File: src/rtl/mean_window_accum.sv
// Sliding-window mean over the last 2**LOG2_N accepted samples; 1 clk acc->out_valid, in_ready = ~out_valid | out_ready.
// Optional feature: `define MEAN_ROUND_EN for round-half-up means (default build truncates).
module mean_window_accum #(
  parameter int DW     = 8,
  parameter int LOG2_N = 3
) (
  input  logic              clk,
  input  logic              rst_n,
  input  logic              clear,
  input  logic              in_valid,
  output logic              in_ready,
  input  logic [DW-1:0]     in_data,
  output logic              out_valid,
  input  logic              out_ready,
  output logic [DW-1:0]     out_data,
  output logic              warm,
  output logic [LOG2_N:0]   fill_cnt
);

  localparam int N  = 1 << LOG2_N;
  localparam int SW = DW + LOG2_N;

  typedef enum logic {FILL, RUN} state_t;

  state_t            state_q;
  logic [SW-1:0]     sum_q, sum_d;
  logic [LOG2_N-1:0] wr_ptr_q;
  logic [LOG2_N:0]   fill_q, fill_d;
  logic              out_valid_q, warm_q;
  logic [DW-1:0]     out_data_q;
  logic [DW-1:0]     win_q [N];
  logic              acc;
  logic [DW-1:0]     old_dat, mean_d;

  assign in_ready = ~out_valid_q | out_ready;
  assign acc      = in_valid & in_ready;

  // During FILL the slot under wr_ptr has never been summed, so nothing leaves the window.
  assign old_dat = (state_q == RUN) ? win_q[wr_ptr_q] : '0;
  assign sum_d   = sum_q + SW'(in_data) - SW'(old_dat);
  assign fill_d  = fill_q + (LOG2_N+1)'(1);

`ifdef MEAN_ROUND_EN
  logic [SW-1:0] rnd_sum;
  assign rnd_sum = sum_d + SW'(N / 2);
  assign mean_d  = DW'(rnd_sum >> LOG2_N);
`else
  assign mean_d  = DW'(sum_d >> LOG2_N);
`endif

  always_ff @(posedge clk) begin
    if (acc && !clear) win_q[wr_ptr_q] <= in_data;
  end

  always_ff @(posedge clk or negedge rst_n) begin
    if (!rst_n) begin
      state_q     <= FILL;
      sum_q       <= '0;
      wr_ptr_q    <= '0;
      fill_q      <= '0;
      out_valid_q <= 1'b0;
      out_data_q  <= '0;
      warm_q      <= 1'b0;
    end else if (clear) begin
      state_q     <= FILL;
      sum_q       <= '0;
      wr_ptr_q    <= '0;
      fill_q      <= '0;
      out_valid_q <= 1'b0;
      warm_q      <= 1'b0;
    end else begin
      if (out_ready) out_valid_q <= 1'b0;
      if (acc) begin
        sum_q    <= sum_d;
        wr_ptr_q <= wr_ptr_q + LOG2_N'(1);
        case (state_q)
          FILL: begin
            fill_q <= fill_d;
            if (fill_d == (LOG2_N+1)'(N)) begin
              state_q     <= RUN;
              warm_q      <= 1'b1;
              out_valid_q <= 1'b1;
              out_data_q  <= mean_d;
            end
          end
          RUN: begin
            out_valid_q <= 1'b1;
            out_data_q  <= mean_d;
          end
          default: state_q <= FILL;
        endcase
      end
    end
  end

  assign out_valid = out_valid_q;
  assign out_data  = out_data_q;
  assign warm      = warm_q;
  assign fill_cnt  = fill_q;

endmodule

File: config.mk
export PLATFORM = ihp-sg13g2
export DESIGN_NAME = mean_window_accum
export DESIGN_NICKNAME = d
export VERILOG_FILES = /design/src/rtl/mean_window_accum.sv
export SDC_FILE = /design/constraint.sdc
export NUM_CORES = 1
export LEC_CHECK = 0
export CAP_MARGIN = 5
export CORE_AREA = 25 25 165 237
export DETAILED_ROUTE_END_ITERATION = 10
export DIE_AREA = 0 0 190 262
export DONT_BUFFER_PORTS = 1
export GPL_TIMING_DRIVEN = 0
export PLACE_DENSITY = 0.56
export SETUP_SLACK_MARGIN = 0.15
export SLEW_MARGIN = 20
export SYNTH_ARGS = -nofsm -noshare
export SYNTH_HDL_FRONTEND = slang
export SYNTH_SLANG_ARGS = --single-unit
File: constraint.sdc
create_clock -name clk -period 3.72 [get_ports clk]
set_clock_uncertainty 0.1 [all_clocks]
set_input_delay 0.372 -clock clk [delete_from_list [all_inputs] [get_ports clk]]
set_output_delay 0.372 -clock clk [all_outputs]
set_load 0.03 [all_outputs]
# Word-level counts from Yosys, hierarchy flattened
# Memories as Yosys holds them, arrays and structs flattened.
# Index checks and enable logic that the tools add are counted.
totals:
  regBits: 29
  mem_bits_rw: 64
  inputBits: 13
  output_inout_bits: 15
  wordCells: 52
  memories: 1
memory_table:
  columns: ["memory", "words", "width", "rd", "rd_clocked_by_memory_dff", "write_ports", "line", "text"]
  rows:
  - ["win_q", 8, 8, 1, 0, 1, "31", "logic [DW-1:0] win_q [N];"]
op_classes:
  n_addsub: 4
  n_eq_ne: 3
  muxes: 25
  bitwise_logic: 5
  reduce_logical: 7
op_table:
  columns: ["operator", "n"]
  rows:
  - ["11-bit two-way mux", 2]
  - ["8-bit two-way mux", 2]
  - ["8-bit one-hot mux with 2 select lines", 1]
  - ["1-bit two-way mux", 14]
  - ["4-bit two-way mux", 3]
  - ["11-bit by 8-bit adder with 11-bit output", 1]
  - ["11-bit by 8-bit subtractor with 11-bit output", 1]
  - ["3-bit two-way mux", 2]
  - ["3-bit AND reduction", 2]
  - ["4-bit by 1-bit adder with 4-bit output, second input constant", 1]
  - ["4-bit == test, second input constant", 1]
  - ["2-bit != test, second input constant", 2]
  - ["2-bit nonzero test", 2]
  - ["3-bit by 1-bit adder with 3-bit output, second input constant", 1]
  - ["1-bit NOT", 3]
  - ["1-bit one-hot mux with 2 select lines", 1]
  - ["2-bit AND reduction", 1]
  - ["1-bit AND", 1]
  - ["1-bit logical AND", 1]
  - ["1-bit zero test", 1]
  - ["1-bit bitwise OR", 1]

# Depth between registers and ports, before layout
logic_depth:
  depth_word: 6
  mapped_depth: 16
  mapped_depth_nobuf: 12

# Least setup slack after synthesis
# OpenSTA, ideal clock, no wires.
synth_path:
  path_kind: "register -> register"
  from: "register wr_ptr_q[0]"
  to: "register sum_q[9]"
  setup_time_ns: 0.118
  arrival_ns: 2.206
  required_ns: 3.502
  setup_slack_ns: 1.296
  path_stages_with_launch: 16
  path_buffers: 4
  period_less_slack_ns: 2.424
  cell_sequence: "dfrbpq_1 > buf_16 > buf_2 > buf_2 > mux2_1 > a22oi_1 > mux2_1 > a21o_1 > buf_1 > nand3b_1 > nand3_1 > a221oi_1 > or2_2 > and3_2 > mux2_1 > mux2_1"
synth_via:
  elab_chain_cells: 5
synth_lines:
  columns: ["item", "line", "text"]
  rows:
  - ["start: declaration", "27", "logic [LOG2_N-1:0] wr_ptr_q;"]
  - ["start signal: assignment", "75", "wr_ptr_q <= wr_ptr_q + LOG2_N'(1);"]
  - ["memory read 8 x 8 bit", null, null]
  - ["8-bit two-way mux", "39", "assign old_dat = (state_q == RUN) ? win_q[wr_ptr_q] : '0;"]
  - ["11-bit by 8-bit subtractor with 11-bit output", "40", "assign sum_d = sum_q + SW'(in_data) - SW'(old_dat);"]
  - ["11-bit two-way mux", "73", "if (acc) begin"]
  - ["11-bit two-way mux", "64", "end else if (clear) begin"]
  - ["end signal: assignment", "74", "sum_q <= sum_d;"]
  - ["end: declaration", "26", "logic [SW-1:0] sum_q, sum_d;"]
# Every way passes these cells. The select of a mux whose other input is x is not followed.
# A chain may end at the register's enable or synchronous reset.

# Worst setup path after layout
# Same ends and word-level chain as after synthesis.

==> reports/results.txt <==
Max Freq: 305 MHz
Vias post-DR: 4506
Largest cells by area after synthesis: dfrbpq_1 (46%), mux2_1 (14%), o21ai_1 (4.4%)
Metal4 wire length: 1150 um
FF+latch count, synth: 93
Unrepaired setup endpoints after global routing: no
Post-DR wirelength/cell: 29.5 um
Grt ovf: 0
Sequential share of the synthesized area: 45.6%
Share of the synthesized area in the top cell type: 45.6%
Die height: 262 um
Run status: complete, but fails checks
Leakage dissipation: 1150 nW
Number of global-route vias before repair: 4539
Crit path capture type: register
# setup viols final: 0
Via/cell ratio: 6.48
Failing checks: max-fanout violations
Worst slew pin tran: 336 ps
Initial core utilization: 34.6%
Maximum VDD drop: 13.5 mV
TritonCTS clock tree: built
Fin crit share: 88.1%
Core Util, Final: 39.7%
# Post-CTS Setup Buffers: 0
Synth warn: 1
TritonRoute pass-1 iters: 4
Final hold violation count: 0
I/O pin total: 28
Hold crit path type: in2async
Metal2 Wirelength: 11900 um
Clock Root Buffer: buf_8
Share of cells above drive strength 1: 5.47%
Top Layer Used: Metal4
# nets final: 707
GRT Overall Usage: 5.69%
CTS resizes: 0
First-pass GRT wire length: 31700 um
Metal3 WL: 7480 um
Die W: 190 um
FF+latch area: 4560 um^2
Final wirelength: 20500 um
IO Port Bufs: 0
CP Class: reg2reg
Initial antenna violation count: 0
Clock Latency Late Sink: 300 ps
Worst-path clk slew: 30 ps
Fillers: 1803
Critical Path Start Type: register
Mapped Cells: 577
Row cnt: 55
# diodes: 0
Max Cap Violations: 0
Post-DP Area: 10700 um^2
Die ar.: 49800 um^2
Setup TNS: 0 ps
Largest net degree at the start of global routing: 30
CP arrival: 3370 ps
Final min period: 3280 ps
Synth area leader: dfrbpq_1
Synth cell types: 40
Remaining DRCs: 0
WP data required: 3810 ps
Max Fanout on Critical Path: 8
Final Max Slew Viols: 0
Tapcells: 0
GPL Wtd Cong: 0.504
Slew margin rel.: 86.6%
Syn Area/Cell: 17.3 um^2
ANT nets after route: 0
Placed wire-length estimate: 16500 um
Post-route cell area: 11500 um^2
Max-fanout violation count: 1
Post-synthesis cell area: 10000 um^2
Core area: 28900 um^2
Clock sinks: 93
Pwr/cell area: 271 nW/um^2
Cts bufs inserted: 17
Multi-input logic area: 4940 um^2
Syn-to-layout area delta: 14.8%
H-Tree Depth: 4
Detailed router's first-iteration violation count: 287
Reg2Reg Depth: 17
Cts-stage hold buffer count: 0
Max Root-Sink Buffers: 2
[cell usage in the layout, fill, tap and decap left out, types with 13 or more instances in the layout]
| cell type | instances |
|---|---|
| buf_16 | 17 |
| xnor2_1 | 19 |
| buf_1 | 68 |
| nor2_1 | 50 |
| nand3_1 | 17 |
| a21oi_1 | 18 |
| tiehi | 64 |
| inv_1 | 14 |
| a221oi_1 | 15 |
| and2_1 | 14 |
| mux2_1 | 75 |
| o21ai_1 | 49 |
| dfrbpq_1 | 93 |
| nor3_1 | 13 |
| nand2_1 | 57 |
[per-stage QoR]
step           hold slack [ps]  total power, mW  setup slack [ps]  instances
6_report                  68.2             3.11               442        695
5_1_grt                   44.7             3.24               242        695
4_1_cts                   66.7             3.13               494        695
3_5_place_dp               183             2.16               508        675
3_3_place_gp               171             2.13               867        640
2_1_floorplan              160             2.03              1300        640
[cells by family after synthesis]
| logic type | share of synthesized area (%) |
|---|---|
| multiplexers | 15.9 |
| AO/OA/AOI/OAI | 11.0 |
| buffers and inverters | 4.97 |
| other | 0.0726 |
| flip-flops | 45.6 |
| AND/OR/NAND/NOR | 18.5 |
| XOR/XNOR | 4.06 |
[worst paths after layout]
check	endpoint	from	slack (ps)
worst max register to register	sum_q[9]	wr_ptr_q[0]	440
min in group clk	win_q[1][6]	win_q[1][6]	190
worst min-delay path	sum_q[3]	rst_n	70
worst max-delay path	sum_q[9]	wr_ptr_q[0]	440
max in group asynchronous	wr_ptr_q[1]	rst_n	3420
worst min register to register	win_q[1][6]	win_q[1][6]	190
[layout make-up]
type,count,share of cell area (%)
plain buffers,44,3.75
clock buffers,17,6.53
clock inverters,3,0.142
inverters,12,0.585
multi-input cells,427,43.0
flip-flops and latches,93,39.7
tie cells,64,4.05
repair buffers,35,2.21
[synthesized netlist by cell type (all sizes together)]
| master | n |
|---|---|
| dfrbpq | 93 |
| mux2 | 75 |
| nand2 | 58 |
| nor2 | 51 |
| o21ai | 49 |
| buf | 44 |
| a21oi | 20 |
| xnor2 | 19 |
| nand3 | 17 |
| a221oi | 15 |
| nor3 | 15 |
| and2 | 14 |
| a21o | 12 |
| inv | 12 |
| or2 | 12 |
| nand2b | 10 |
| nand4 | 9 |
| nor2b | 9 |
| xor2 | 9 |
| a22oi | 8 |
| mux4 | 6 |
| nand3b | 5 |
| nor4 | 5 |
| or3 | 4 |
| and3 | 3 |
| and4 | 1 |
| or4 | 1 |
| tiehi | 1 |
[where the power goes]
group / internal, mW / switching (mW)
registers: 1.55 / 0.0576
logic: 0.257 / 0.285
clock network: 0.646 / 0.311
[routing by layer]
layer | vias to the layer above | track usage, %
Metal4 | 0 | 0.258
Metal2 | 2107 | 16.3
Metal3 | 122 | 7.25
Metal1 | 2277 | -
Metal5 | - | 0
[worst max-delay path: stages, from the launching register on]
cell and delay (ps):
dfrbpq_1 220, buf_16 90, buf_2 110, buf_1 270, buf_2 190, buf_1 200, mux2_1 210, a22oi_1 150
a221oi_1 120, nor2_2 90, buf_1 180, or2_1 160, nand3_1 100, a221oi_1 310, or2_2 190, and3_2 160
mux2_1 170, mux2_1 130
[registers in the layout (all words and copies together) (netlist names)]
register / flops
wr_ptr_q: 3
state_q: 1
win_q: 64
fill_cnt: 4
sum_q: 11
out_valid: 1
warm: 1
out_data: 8
No activity file was read; power rests on OpenSTA's default activity.
